**config.mk**
```make
export PLATFORM = ihp-sg13g2
export DESIGN_NAME = set_bit_scanner_flat
export DESIGN_NICKNAME = d
export VERILOG_FILES = /design/src/rtl/set_bit_scanner_if.sv /design/src/rtl/set_bit_scanner.sv /design/src/flat_wrapper.sv
export SDC_FILE = /design/constraint.sdc
export NUM_CORES = 1
export LEC_CHECK = 0
export BUFFER_PORTS_ARGS = -buffer_cell sg13g2_buf_2
export CAP_MARGIN = 0
export CORE_UTILIZATION = 29
export CTS_CLUSTER_SIZE = 8
export DETAILED_ROUTE_END_ITERATION = 6
export PLACE_DENSITY_LB_ADDON = 0.08
export SYNTH_ARGS = -nofsm -noshare
export SYNTH_HDL_FRONTEND = slang
export SYNTH_SLANG_ARGS = --single-unit
```
**constraint.sdc**
```tcl
create_clock -name clk -period 1.17 [get_ports clk]
set_input_delay 0 -clock clk [delete_from_list [all_inputs] [get_ports clk]]
set_output_delay 0 -clock clk [all_outputs]
set_load 0.05 [all_outputs]
```
**src/rtl/set_bit_scanner_if.sv**
```systemverilog
// rtl/set_bit_scanner_if.sv - load/position handshake bundle for set_bit_scanner
// Master side offers vectors and consumes indices; slave side is the scanner.
interface set_bit_scanner_if #(
  parameter int N     = 10,
  parameter int POS_W = $clog2(N)
);
  logic             load_valid;
  logic             load_ready;
  logic [N-1:0]     load_data;
  logic             flush;
  logic             pos_valid;
  logic             pos_ready;
  logic [POS_W-1:0] pos_out;
  logic             pos_last;
  logic             done;

  modport master (
    output load_valid, load_data, flush, pos_ready,
    input  load_ready, pos_valid, pos_out, pos_last, done
  );

  modport slave (
    input  load_valid, load_data, flush, pos_ready,
    output load_ready, pos_valid, pos_out, pos_last, done
  );
endinterface

```
**src/rtl/set_bit_scanner.sv**
```systemverilog
// rtl/set_bit_scanner.sv - emits indices of set bits of a loaded vector, lowest first
// One index per accepted handshake; flush/rst abandon the scan without a done pulse.
module set_bit_scanner #(
  parameter int  N     = 10,
  localparam int POS_W = $clog2(N)
) (
  input  logic             clk,
  input  logic             rst,
  set_bit_scanner_if.slave bus
);

  typedef enum logic {
    IDLE = 1'b0,
    EMIT = 1'b1
  } state_e;

  state_e           state_q, state_d;
  logic [N-1:0]     remaining_q, remaining_d;
  logic             done_q, done_d;

  logic [N-1:0]     rem_minus1;
  logic [N-1:0]     lowest_bit;
  logic [N-1:0]     rem_cleared;
  logic [POS_W-1:0] lowest_idx;
  logic             is_last;

  // Isolate the lowest set bit (r & ~(r-1)) and one-hot encode it.
  always_comb begin
    rem_minus1  = remaining_q - N'(1);
    lowest_bit  = remaining_q & ~rem_minus1;
    rem_cleared = remaining_q & rem_minus1;
    is_last     = (rem_cleared == '0);
    lowest_idx  = '0;
    for (int i = 0; i < N; i++) begin
      if (lowest_bit[i]) begin
        lowest_idx = lowest_idx | POS_W'(i);
      end
    end
  end

  always_ff @(posedge clk) begin
    if (rst) begin
      state_q     <= IDLE;
      remaining_q <= '0;
      done_q      <= 1'b0;
    end else begin
      state_q     <= state_d;
      remaining_q <= remaining_d;
      done_q      <= done_d;
    end
  end

  always_comb begin
    state_d     = state_q;
    remaining_d = remaining_q;
    done_d      = 1'b0;
    if (bus.flush) begin
      state_d     = IDLE;
      remaining_d = '0;
    end else begin
      case (state_q)
        IDLE: begin
          if (bus.load_valid) begin
            remaining_d = bus.load_data;
            if (bus.load_data != '0) begin
              state_d = EMIT;
            end else begin
              done_d = 1'b1;
            end
          end
        end
        EMIT: begin
          if (bus.pos_ready) begin
            remaining_d = rem_cleared;
            if (is_last) begin
              state_d = IDLE;
              done_d  = 1'b1;
            end
          end
        end
        default: begin
          state_d     = IDLE;
          remaining_d = '0;
        end
      endcase
    end
  end

  always_comb begin
    bus.load_ready = (state_q == IDLE);
    bus.pos_valid  = (state_q == EMIT);
    bus.pos_out    = (state_q == EMIT) ? lowest_idx : '0;
    bus.pos_last   = (state_q == EMIT) && is_last;
    bus.done       = done_q;
  end

endmodule

```
**src/flat_wrapper.sv**
```systemverilog
// flat-port wrapper written by rule: the top's interface ports become plain ports
module set_bit_scanner_flat 
#(
  parameter int  N     = 10,
  localparam int POS_W = $clog2(N)
)
  (clk, rst, bus_load_valid, bus_load_data, bus_flush, bus_pos_ready, bus_load_ready, bus_pos_valid, bus_pos_out, bus_pos_last, bus_done);
  set_bit_scanner_if #(.N(N)) bus_i ();
  input  logic clk;
  input  logic rst;
  input wire logic [$bits(bus_i.load_valid)-1:0] bus_load_valid;
  input wire logic [$bits(bus_i.load_data)-1:0] bus_load_data;
  input wire logic [$bits(bus_i.flush)-1:0] bus_flush;
  input wire logic [$bits(bus_i.pos_ready)-1:0] bus_pos_ready;
  output wire logic [$bits(bus_i.load_ready)-1:0] bus_load_ready;
  output wire logic [$bits(bus_i.pos_valid)-1:0] bus_pos_valid;
  output wire logic [$bits(bus_i.pos_out)-1:0] bus_pos_out;
  output wire logic [$bits(bus_i.pos_last)-1:0] bus_pos_last;
  output wire logic [$bits(bus_i.done)-1:0] bus_done;
  assign bus_i.load_valid = bus_load_valid;
  assign bus_i.load_data = bus_load_data;
  assign bus_i.flush = bus_flush;
  assign bus_i.pos_ready = bus_pos_ready;
  assign bus_load_ready = bus_i.load_ready;
  assign bus_pos_valid = bus_i.pos_valid;
  assign bus_pos_out = bus_i.pos_out;
  assign bus_pos_last = bus_i.pos_last;
  assign bus_done = bus_i.done;
  set_bit_scanner #(.N(N)) u_core (.clk(clk), .rst(rst), .bus(bus_i));
endmodule
```
==> run summary, run 1 <==
### Detailed routing
- 142 — iteration-0 DRC count of the detailed router
- 0 — Antenna Nets Post-Route
- 4 — Initial DRT Pass Iterations
- 5.890 — vias per cell
- 23.53 um — average routed wire per standard cell
- 1013 — Vias
- 0 — remaining design rule violation count
- 4048 um — Total Routed Length

### Power and ir drop
- 0.192 — part of the total power dissipated in combinational logic
- 206.6 uW — switching power of the nets
- 0.2164 — proportion of total power due to net switching
- 0.003166 V — IR Drop Worst-Case VDD
- 0.610 — Flop pwr share
- 0.1806 uW — Pleak
- 747.8 uW — Power Internal
- 438.8 nW/um2 — PD cells
- 0.198 — fraction of power consumed by the clock network

### Clock tree
- built — TritonCTS clock tree
- 1 — H-tree levels
- 180 ps — clock insertion delay at the later pin of the skew report
- sg13g2_buf_4 — clock root buffer
- 3 — TritonCTS Buffers
- 2 — Longest Clk Path Bufs
- 50 ps — Worst-path clk slew
- 0 — number of hold buffers added after CTS
- 12 — sinks on the clock net

### Floorplanning
- 0.3149 — effective utilization at floorplan
- 0 — Tapcell Cnt
- 108.2 um — DIE HEIGHT
- 18 — floorplan row count
- 23 — boundary pin count
- 11700 um2 — area enclosed by the die boundary
- 108.2 um — horizontal die dimension
- 4932 um2 — Core ar.

### Run status
- negative setup slack — violations in the final reports
- finished, violations left — outcome

### Yosys
- sg13g2_dfrbpq_1 — Synth Flop Type
- 27 — count of distinct cell types in the synthesized netlist
- 13.99 um2 — mean area per synthesized cell
- 0.3786 — Synth top area share
- 1 — Syn. warnings
- 0.3786 — sequential-to-total area share from yosys stat
- sg13g2_dfrbpq_1 (12), sg13g2_nor2_1 (12), sg13g2_o21ai_1 (11), sg13g2_a21oi_1 (8), sg13g2_nor3_1 (8) — most common library cells after synthesis
- sg13g2_dfrbpq_1 (38%), sg13g2_o21ai_1 (6.4%), sg13g2_nor2_1 (5.6%) — top post-synthesis cells by area
- sg13g2_dfrbpq_1 — Synth area leader
- 1553 um2 — Post-Synthesis Cell Area
- 111 — Syn Inst Count
- 12 — number of storage elements in the synthesis netlist

### GRT
- 993 — number of global-route vias before repair
- 0.04837 — Overall Global Routing Usage
- 0 — total congestion overflow
- 0 — initial antenna violation count
- 6415 um — global-route wire length before repair
- 9 — largest net degree at the start of global routing

### Setup path
- 1170 ps — worst endpoint required time
- reg2out — kind of critical path
- 1180 ps — data arrival time at the worst-slack endpoint
- u_core.remaining_q[2]$_SDFFE_PP0P_ — Critical Path Start
- 3 — biggest fanout along the worst timing path
- flop — startpoint class of the critical path
- 8 — Worst Reg2Reg Path Length in Cells
- u_core.remaining_q[3]$_SDFFE_PP0P_ — source of the worst register-to-register timing path
- output port — category of the worst setup path capture point

### Worst hold path
- 3 — cell depth of the worst hold path
- bus_load_data[9] — worst hold start
- in2reg — Min-Delay Path Class

### Timing
- 0.9169 — slew margin rel.
- true — setup repair after global routing missed its margin
- -7.163 ps — post-layout worst setup margin
- 1 — final number of setup-violating endpoints
- 0 — number of failing hold endpoints at the final stage
- 4.839 ps — worst hold margin
- 1177 ps — time the final worst path needs with I/O delays and setup
- 208.5 ps — actual transition at the worst max-transition pin
- 0 — pins over their fanout limit
- 1.006 — post-route clock period utilization
- 7.351 ps — clock skew after layout
- 0.8495 GHz — maximum clock frequency
- 0 — Pins Over Slew Limit

### Placed design
- 22 — count of buffers inserted at the top-level ports
- 1871 um2 — instance area after placement
- 0.4763 — Placer Congestion
- 3047 um — placed wire-length estimate after detailed placement

### Final layout
- 0.2849 — share of layout cells above drive strength 1
- 40.07% — area added between synthesis and finish
- 2175 um2 — Non-Filler Cell Area, Final
- 189 — number of nets in the layout
- 0.4411 — Finished Core Util
- 0 — antenna cells

### Flow run
- 0 — MaxCap Viol Count

-- area by class of cell --
| type | instances | area [um2] |
|---|---|---|
| flip-flops and latches | 12 | 600.6 |
| multi-input cells | 90 | 927.2 |
| repair buffers | 51 | 493.5 |
| clock buffers | 3 | 43.55 |
| inverters | 4 | 23.59 |
| tie cells | 12 | 87.09 |
| fillers | 330 | 2756 |
-- registers in the layout (all words and copies together), names as in the netlist --
signal	flops
u_core.remaining_q	10
u_core.bus.done	1
u_core.bus.pos_valid	1
-- layout by cell type, fill, tap and decap left out --
| master | Yosys | final |
|---|---|---|
| sg13g2_buf_4 | 0 | 6 |
| sg13g2_inv_2 | 0 | 1 |
| sg13g2_nor3_2 | 1 | 2 |
| sg13g2_o21ai_1 | 11 | 11 |
| sg13g2_and2_2 | 1 | 1 |
| sg13g2_nor2b_1 | 3 | 3 |
| sg13g2_nand2_1 | 5 | 5 |
| sg13g2_nor2_1 | 12 | 10 |
| sg13g2_dfrbpq_2 | 0 | 7 |
| sg13g2_a21oi_1 | 8 | 6 |
| sg13g2_and3_1 | 1 | 1 |
| sg13g2_buf_1 | 3 | 24 |
| sg13g2_a221oi_1 | 2 | 2 |
| sg13g2_nand2_2 | 1 | 1 |
| sg13g2_a22oi_1 | 6 | 6 |
| sg13g2_dfrbpq_1 | 12 | 5 |
| sg13g2_buf_2 | 0 | 20 |
| sg13g2_nor2_2 | 0 | 2 |
| sg13g2_tiehi | 1 | 12 |
| sg13g2_nand3b_1 | 4 | 4 |
| sg13g2_or4_1 | 2 | 2 |
| sg13g2_nor4_1 | 3 | 2 |
| sg13g2_nand4_1 | 1 | 1 |
| sg13g2_buf_8 | 1 | 4 |
| sg13g2_nor4_2 | 2 | 3 |
| sg13g2_inv_1 | 4 | 3 |
| sg13g2_a21o_1 | 3 | 3 |
| sg13g2_a21oi_2 | 0 | 2 |
| sg13g2_nand3_1 | 6 | 6 |
| sg13g2_nand2b_1 | 3 | 3 |
| sg13g2_nor3_1 | 8 | 7 |
| sg13g2_and2_1 | 3 | 3 |
| sg13g2_or2_1 | 4 | 4 |
-- metal layers --
metal / up-vias / GRT usage / routed length, um
Metal3: 34 / 0.06886 / 1645
Metal4: 2 / 0.0008052 / 185
Metal5: - / 0 / 14
Metal2: 452 / 0.1324 / 2202
Metal1: 525 / - / -
-- timing repair --
| action | 4_1_cts | 5_1_grt |
|---|---|---|
| cloned | 0 | 0 |
| setup buffers | 12 | 6 |
| pin swaps | 6 | 5 |
| gates resized for setup | 15 | 8 |
| endpoints found under the setup margin | 3 | 5 |
| endpoints found under the hold margin | 0 | 0 |
-- power groups by stage --
stage	registers, uW	clock network, uW	logic, uW
floorplan	586	0	97.2
global placement	587	0	151
detailed placement	587	0	151
CTS	581	198	170
global route	583	221	202
finish	582	189	183
-- worst max-delay path: stages (launching register included) --
cell	delay (ps)
sg13g2_dfrbpq_1	220
sg13g2_or4_1	260
sg13g2_or2_1	130
sg13g2_and2_2	100
sg13g2_nor3_1	80
sg13g2_and2_1	120
sg13g2_buf_8	90
-- path summary, 6_finish.rpt --
kind                            slack (ps)                            endpoint
worst max-delay path                    -7                        bus_pos_last
worst max register to register          50     u_core.bus.pos_valid$_SDFF_PP0_
worst min register to register         350  u_core.remaining_q[1]$_SDFFE_PP0P_
worst min-delay path                     5  u_core.remaining_q[9]$_SDFFE_PP0P_
-- kinds of logic (layout without fill, tap and decap cells) --
family,Yosys count,after routing,synth area share
compound gates,30,30,0.1961
buf+inv,8,58,0.04323
flops,12,12,0.3786
other cells,1,12,0.004674
simple gates,60,60,0.3774
-- stage by stage --
step                      setup slack [ps]  TNS, ps  instances  total power (uW)
after global routing                -117.5   -359.5        172              1006
after CTS                           0.1442        0        166             949.2
final                               -7.163   -7.163        172             954.5
after floorplan                      80.85        0        122             683.4
after detailed placement             70.65        0        151             738.1
after global placement               89.30        0        151             738.1
Power figures use the tool's default switching activity.
==> run 2, diff against run 1 <==
--- a/config.mk
+++ b/config.mk
@@ -5,11 +5,12 @@
 export SDC_FILE = /design/constraint.sdc
 export NUM_CORES = 1
 export LEC_CHECK = 0
-export BUFFER_PORTS_ARGS = -buffer_cell sg13g2_buf_2
 export CAP_MARGIN = 0
-export CORE_UTILIZATION = 29
+export CORE_AREA = 18 18 81 84
 export CTS_CLUSTER_SIZE = 8
 export DETAILED_ROUTE_END_ITERATION = 6
+export DIE_AREA = 0 0 99 102
+export DONT_BUFFER_PORTS = 1
 export PLACE_DENSITY_LB_ADDON = 0.08
 export SYNTH_ARGS = -nofsm -noshare
 export SYNTH_HDL_FRONTEND = slang
==> run 2 against run 1 <==
Effect of this change:
- the flow now finishes without violations
- cell count decreased by 8.7%
- sequential power decreased by 0.7%
- critical endpoint unchanged
- final area decreased by 5.3%
- combinational power decreased by 9%
- critical path depth unchanged
- clock power decreased by 29%
==> run summary, run 2 (synthesis gave the netlist of run 1 again) <==
### Detailed routing
- 0 — remaining design rule violation count, unchanged
- 6.076 — vias per cell, was 5.890
- 0 — Antenna Nets Post-Route, unchanged
- 158 um — Metal4 WL post-DR, was 185 um
- 954 — Vias, was 1013
- 1597 um — DR WL Metal3, was 1645 um
- 4 — Initial DRT Pass Iterations, unchanged
- 23.00 um — average routed wire per standard cell, was 23.53 um
- 102 — iteration-0 DRC count of the detailed router, was 142
- 3611 um — Total Routed Length, was 4048 um
- 1855 um — detailed-routing wirelength on Metal2, was 2202 um

### Final layout
- sg13g2_buf_1 (20), sg13g2_tiehi (12), sg13g2_o21ai_1 (11), sg13g2_nor2_1 (11), sg13g2_dlygate4sd3_1 (10) — commonest cells after routing, fill and taps aside, was sg13g2_buf_1 (24), sg13g2_buf_2 (20), sg13g2_tiehi (12), sg13g2_o21ai_1 (11), sg13g2_nor2_1 (10)
- 32.59% — area added between synthesis and finish, was 40.07%
- 0 — antenna cells, unchanged
- 0.5136 — Finished Core Util, was 0.4411
- 909.0 um2 — multi-input gate area in the final layout, was 927.2 um2
- sg13g2_buf_1 — most frequent standard cell in the layout excluding fill and tap cells, unchanged
- 0.1592 — share of layout cells above drive strength 1, was 0.2849
- 174 — number of nets in the layout, was 189
- 10 — flip-flop count of the largest register after layout, unchanged
- u_core.remaining_q — Biggest register, unchanged
- 157 — filler-free cell count of the finished design, was 172
- 600.6 um2 — sequential standard cell area, unchanged
- 241 — FILL cells, was 330

### GRT
- 966 — number of global-route vias before repair, was 993
- 0 — Metal4 routing resource usage after global routing, was 0.0008052
- 0.08324 — Metal3 capacity usage during global routing, was 0.06886
- 9 — largest net degree at the start of global routing, unchanged
- Metal2 — most congested layer reported by global routing, unchanged
- 5961 um — global-route wire length before repair, was 6415 um
- 0 — total congestion overflow, unchanged
- 0.05319 — Overall Global Routing Usage, was 0.04837
- 0 — initial antenna violation count, unchanged
- 0.1345 — Metal2 track utilization from global routing, was 0.1324

### Flow run
- 0 — MaxCap Viol Count, unchanged

### Setup path
- 90 ps — Reg2Reg Setup Slack, was 50 ps
- u_core.remaining_q[5]$_SDFFE_PP0P_ — r2r endpoint, was u_core.bus.pos_valid$_SDFF_PP0_
- or4_1, or2_1, and2_2, nor3_1, and2_1, buf_8 — critical path cell sequence, unchanged
- 1160 ps — data arrival time at the worst-slack endpoint, was 1180 ps
- flop — startpoint class of the critical path, unchanged
- 5 — Worst Reg2Reg Path Length in Cells, was 8
- 6 — path length in cells of the critical path, unchanged
- output port — category of the worst setup path capture point, unchanged
- 5 — biggest fanout along the worst timing path, was 3
- sg13g2_or4_1 — CP max-delay cell, unchanged
- 1170 ps — worst endpoint required time, about the same
- u_core.bus.pos_valid$_SDFF_PP0_ — source of the worst register-to-register timing path, was u_core.remaining_q[3]$_SDFFE_PP0P_
- 1 — number of buffer and inverter stages on the critical path, unchanged
- bus_pos_last — endpoint of the most critical setup path, unchanged
- u_core.remaining_q[1]$_SDFFE_PP0P_ — Critical Path Start, was u_core.remaining_q[2]$_SDFFE_PP0P_
- 240 ps — delay of the slowest critical-path stage, was 260 ps
- simple AND/OR/NAND/NOR gates — Worst path top cell family by delay, unchanged
- reg2out — kind of critical path, unchanged

### Worst hold path
- in2reg — Min-Delay Path Class, unchanged

### Power and ir drop
- 426.3 nW/um2 — PD cells, was 438.8 nW/um2
- 877.8 uW — overall power, was 954.5 uW
- 0.1325 uW — Pleak, was 0.1806 uW
- 0.004466 V — IR Drop Worst-Case VDD, was 0.003166 V

### Floorplanning
- 102 um — DIE HEIGHT, was 108.2 um
- 0.3873 — effective utilization at floorplan, was 0.3149
- 10100 um2 — area enclosed by the die boundary, was 11700 um2
- 17 — floorplan row count, was 18
- 23 — boundary pin count, unchanged
- 4010 um2 — Core ar., was 4932 um2
- 99 um — horizontal die dimension, was 108.2 um
- 0 — Tapcell Cnt, unchanged

### Timing
- 10.52 ps — worst hold margin, was 4.839 ps
- 330.3 ps — actual transition at the worst max-transition pin, was 208.5 ps
- 0 — number of failing hold endpoints at the final stage, unchanged
- 1161 ps — time the final worst path needs with I/O delays and setup, was 1177 ps
- 0 ps — final-layout setup total negative slack, was -7.163 ps
- 1.967 ps — clock skew after layout, was 7.351 ps
- 0.8683 — slew margin rel., was 0.9169
- 0.8613 GHz — maximum clock frequency, was 0.8495 GHz
- 0 — pins over their fanout limit, unchanged
- true — setup repair after global routing missed its margin, unchanged
- 0 — Pins Over Slew Limit, unchanged
- 0.9923 — post-route clock period utilization, was 1.006
- 0 — final number of setup-violating endpoints, was 1

### Clock tree
- 3 — TritonCTS Buffers, unchanged
- 160 ps — clock insertion delay at the later pin of the skew report, was 180 ps
- built — TritonCTS clock tree, unchanged
- sg13g2_buf_2 — clock root buffer, was sg13g2_buf_4
- 2 — Longest Clk Path Bufs, unchanged
- 70 ps — Worst-path clk slew, was 50 ps
- 12 — sinks on the clock net, unchanged
- 1 — H-tree levels, unchanged

### Placed design
- 0.4739 — Placer Congestion, was 0.4763
- 2863 um — placed wire-length estimate after detailed placement, was 3047 um
- 134 — total placed cells including tap cells, was 151
- 0 — count of buffers inserted at the top-level ports, was 22

### Run status
- finished, final reports clean — outcome, was finished, violations left

## run 2: changes by cell type in the layout (fill, tap and decap cells not counted), sizes merged
cell,before,now
buf,54,29
dlygate4sd3,0,10
## run 2: final cells by class
| cell class | count | area share |
|---|---|---|
| inverters | 4 | 0.01145 |
| tie cells | 12 | 0.04229 |
| repair buffers | 36 | 0.2000 |
| flip-flops and latches | 12 | 0.2916 |
| multi-input cells | 90 | 0.4414 |
| clock buffers | 3 | 0.01322 |
## run 2: layer usage
layer,up-vias,share of wire
Metal1,493,-
Metal2,428,0.51
Metal3,33,0.44
Metal4,0,0.044
Metal5,-,0
## run 2: worst min-delay path by stage
stage / startpoint / to / slack (ps) / cells past startpoint
2_1_floorplan: bus_load_data[3] / u_core.remaining_q[3]$_SDFFE_PP0P_ / 110 / 2
3_3_place_gp: bus_load_data[9] / u_core.remaining_q[9]$_SDFFE_PP0P_ / 120 / 2
3_5_place_dp: bus_load_data[4] / u_core.remaining_q[4]$_SDFFE_PP0P_ / 120 / 2
4_1_cts: bus_load_data[8] / u_core.remaining_q[8]$_SDFFE_PP0P_ / 8 / 3
5_1_grt: bus_load_valid / u_core.bus.done$_SDFF_PP0_ / 30 / 3
6_report: bus_load_data[8] / u_core.remaining_q[8]$_SDFFE_PP0P_ / 10 / 3
## run 2: repair_timing
item                       CTS  global route
setup buffers                8             2
hold endpoints to repair    10             0
resized for setup           10             1
setup endpoints to repair    3             6
hold buffers                10             0
pin swaps                    6             5
## run 2: report_power, final
part           internal (uW)  switching (uW)
logic                   78.0            87.8
registers                567            10.9
clock network           51.5            82.4
## run 2: per-stage QoR
step,setup WS (ps),area [um2]
6_report,8.953,2059
2_1_floorplan,80.85,1635
3_5_place_dp,67.36,1747
5_1_grt,-104.5,2059
3_3_place_gp,93.25,1747
4_1_cts,2.491,2036
## run 2: worst reg2reg max path, delay by kind of cell, from the launching register on
| family | cells | stage delay, ps |
|---|---|---|
| DFF | 1 | 300 |
| and+or+nand+nor | 2 | 140 |
| AOI/OAI and AO/OA | 2 | 200 |
| buffers and inverters | 1 | 330 |
==> run 3, diff against run 2 <==
--- a/config.mk
+++ b/config.mk
@@ -6,10 +6,10 @@
 export NUM_CORES = 1
 export LEC_CHECK = 0
 export CAP_MARGIN = 0
-export CORE_AREA = 18 18 81 84
+export CORE_AREA = 20 20 83 86
 export CTS_CLUSTER_SIZE = 8
 export DETAILED_ROUTE_END_ITERATION = 6
-export DIE_AREA = 0 0 99 102
+export DIE_AREA = 0 0 103 106
 export DONT_BUFFER_PORTS = 1
 export PLACE_DENSITY_LB_ADDON = 0.08
 export SYNTH_ARGS = -nofsm -noshare
==> run 3 against run 2 <==
Effect of this change:
- the run now ends with negative setup slack unresolved
- total power rose by 2.2%
- fmax down 5.0%
- flip-flop and latch count unchanged
- first-iteration DRC count fell by 34%
- clock-buffer cell count stayed put
- non-clock buffer count rose by 8
- combinational power up 10%
- worst hold slack improved by 14 ps
- largest cell class unchanged
==> run summary, run 3 (synthesis gave the netlist of run 1 again) <==
### Run status
- finished, violations left — outcome, was finished, final reports clean
- negative setup slack — violations in the final reports

### Timing
- 24.40 ps — worst hold margin, was 10.52 ps
- 0 — number of failing hold endpoints at the final stage, unchanged
- 2.125 ps — clock skew after layout, was 1.967 ps
- -52.70 ps — post-layout worst setup margin, was 8.953 ps
- 0.9071 — slew margin rel., was 0.8683
- true — setup repair after global routing missed its margin, unchanged
- 233.0 ps — actual transition at the worst max-transition pin, was 330.3 ps
- 1.045 — post-route clock period utilization, was 0.9923
- 3 — final number of setup-violating endpoints, was 0
- 0 — pins over their fanout limit, unchanged
- 0 — Pins Over Slew Limit, unchanged
- 0.8179 GHz — maximum clock frequency, was 0.8613 GHz
- 1223 ps — time the final worst path needs with I/O delays and setup, was 1161 ps

### GRT
- 6220 um — global-route wire length before repair, was 5961 um
- 0.05183 — Overall Global Routing Usage, was 0.05319
- 1030 — number of global-route vias before repair, was 966
- 9 — largest net degree at the start of global routing, unchanged
- 0 — total congestion overflow, unchanged
- 0 — initial antenna violation count, unchanged

### Clock tree
- 12 — sinks on the clock net, unchanged
- 2 — Longest Clk Path Bufs, unchanged
- sg13g2_buf_2 — clock root buffer, unchanged
- 1 — H-tree levels, unchanged
- 70 ps — Worst-path clk slew, about the same
- 3 — TritonCTS Buffers, unchanged
- built — TritonCTS clock tree, unchanged
- 170 ps — clock insertion delay at the later pin of the skew report, was 160 ps

### Final layout
- 37.97% — area added between synthesis and finish, was 32.59%
- sg13g2_buf_1 (24), sg13g2_tiehi (12), sg13g2_o21ai_1 (11), sg13g2_dlygate4sd3_1 (11), sg13g2_nor2_1 (9) — commonest cells after routing, fill and taps aside, was sg13g2_buf_1 (20), sg13g2_tiehi (12), sg13g2_o21ai_1 (11), sg13g2_nor2_1 (11), sg13g2_dlygate4sd3_1 (10)
- 10 — flip-flop count of the largest register after layout, unchanged
- 0.1636 — share of layout cells above drive strength 1, was 0.1592
- u_core.remaining_q — Biggest register, unchanged
- 0.5678 — Finished Core Util, was 0.5136
- sg13g2_buf_1 — most frequent standard cell in the layout excluding fill and tap cells, unchanged
- 165 — filler-free cell count of the finished design, was 157
- 0 — antenna cells, unchanged
- 182 — number of nets in the layout, was 174

### Power and ir drop
- 0.1112 uW — Pleak, was 0.1325 uW
- 897.4 uW — overall power, was 877.8 uW
- 0.004091 V — IR Drop Worst-Case VDD, was 0.004466 V
- 418.8 nW/um2 — PD cells, was 426.3 nW/um2

### Floorplanning
- 16 — floorplan row count, was 17
- 23 — boundary pin count, unchanged
- 0.4115 — effective utilization at floorplan, was 0.3873
- 10920 um2 — area enclosed by the die boundary, was 10100 um2
- 103 um — horizontal die dimension, was 99 um
- 0 — Tapcell Cnt, unchanged
- 3774 um2 — Core ar., was 4010 um2
- 106 um — DIE HEIGHT, was 102 um

### Detailed routing
- 0 — Antenna Nets Post-Route, unchanged
- 3965 um — Total Routed Length, was 3611 um
- 1025 — Vias, was 954
- 6.212 — vias per cell, was 6.076
- 67 — iteration-0 DRC count of the detailed router, was 102
- 24.03 um — average routed wire per standard cell, was 23.00 um
- 4 — Initial DRT Pass Iterations, unchanged
- 0 — remaining design rule violation count, unchanged

### Setup path
- 1220 ps — data arrival time at the worst-slack endpoint, was 1160 ps
- 5 — Worst Reg2Reg Path Length in Cells, unchanged
- 110 ps — Reg2Reg Setup Slack, was 90 ps
- 1170 ps — worst endpoint required time, about the same
- bus_pos_last — endpoint of the most critical setup path, unchanged
- u_core.bus.done$_SDFF_PP0_ — r2r endpoint, was u_core.remaining_q[5]$_SDFFE_PP0P_
- reg2out — kind of critical path, unchanged
- flop — startpoint class of the critical path, unchanged
- output port — category of the worst setup path capture point, unchanged
- u_core.remaining_q[3]$_SDFFE_PP0P_ — Critical Path Start, was u_core.remaining_q[1]$_SDFFE_PP0P_
- u_core.remaining_q[5]$_SDFFE_PP0P_ — source of the worst register-to-register timing path, was u_core.bus.pos_valid$_SDFF_PP0_
- 6 — biggest fanout along the worst timing path, was 5

### Placed design
- 66.39 ps — Worst Setup Slack post-DPL, was 67.36 ps
- 2901 um — placed wire-length estimate after detailed placement, was 2863 um
- 135 — total placed cells including tap cells, was 134
- 0.5000 — Placer Congestion, was 0.4739
- 0 — count of buffers inserted at the top-level ports, unchanged

### Worst hold path
- 3 — cell depth of the worst hold path, unchanged
- in2reg — Min-Delay Path Class, unchanged

### Flow run
- 0 — MaxCap Viol Count, unchanged

-- run 3: changes by cell type in the layout (fill, tap and decap cells not counted), sizes merged --
cell,previous run,this run
dlygate4sd3,10,11
buf,29,36
-- run 3: critical path: stages, from the launching register on --
cell and delay [ps]:
sg13g2_dfrbpq_2 220, sg13g2_nor4_2 150, sg13g2_buf_2 130, sg13g2_buf_1 80, sg13g2_nand3b_1 100, sg13g2_nand4_1 70, sg13g2_buf_4 110, sg13g2_and2_1 100
sg13g2_buf_8 90
-- run 3: how the worst min path moves through the flow --
stage | from | endpoint | slack [ps]
after floorplan | bus_load_data[3] | u_core.remaining_q[3]$_SDFFE_PP0P_ | 110
after global placement | bus_load_data[9] | u_core.remaining_q[9]$_SDFFE_PP0P_ | 120
after detailed placement | bus_load_data[3] | u_core.remaining_q[3]$_SDFFE_PP0P_ | 120
after CTS | bus_load_valid | u_core.bus.done$_SDFF_PP0_ | 20
after global routing | bus_load_valid | u_core.bus.done$_SDFF_PP0_ | 20
final | bus_load_valid | u_core.bus.done$_SDFF_PP0_ | 20
-- run 3: through the flow --
stage	area [um2]	setup TNS (ps)
after global placement	1755	0
final	2143	-99.42
after global routing	2143	-323.6
after CTS	2067	-19.06
after floorplan	1635	0
after detailed placement	1755	0
-- run 3: area by class of cell --
type                    count  area, um2
inverters                   4      23.59
multi-input cells          90      919.9
tie cells                  12      87.09
clock buffers               3      27.22
flip-flops and latches     12      595.1
repair buffers             44      489.9
fillers                   231       1631
-- run 3: repair_timing --
item,4_1_cts,5_1_grt
endpoints found under the hold margin,11,0
pin swaps,5,6
hold buffers,11,0
setup buffers,11,6
resized for setup,7,7
setup endpoints to repair,3,4
-- run 3: report_power, final --
part	internal (uW)	switching (uW)
Combinational	86.4	96.4
Sequential	566	9.45
Clock	51.6	87.8
Total	704	194
-- run 3: per-layer routing --
metal | GRT usage | wire length, um
Metal3 | 0.07307 | 1574
Metal2 | 0.1389 | 2117
Metal5 | 0 | 0
Metal4 | 0.006437 | 272
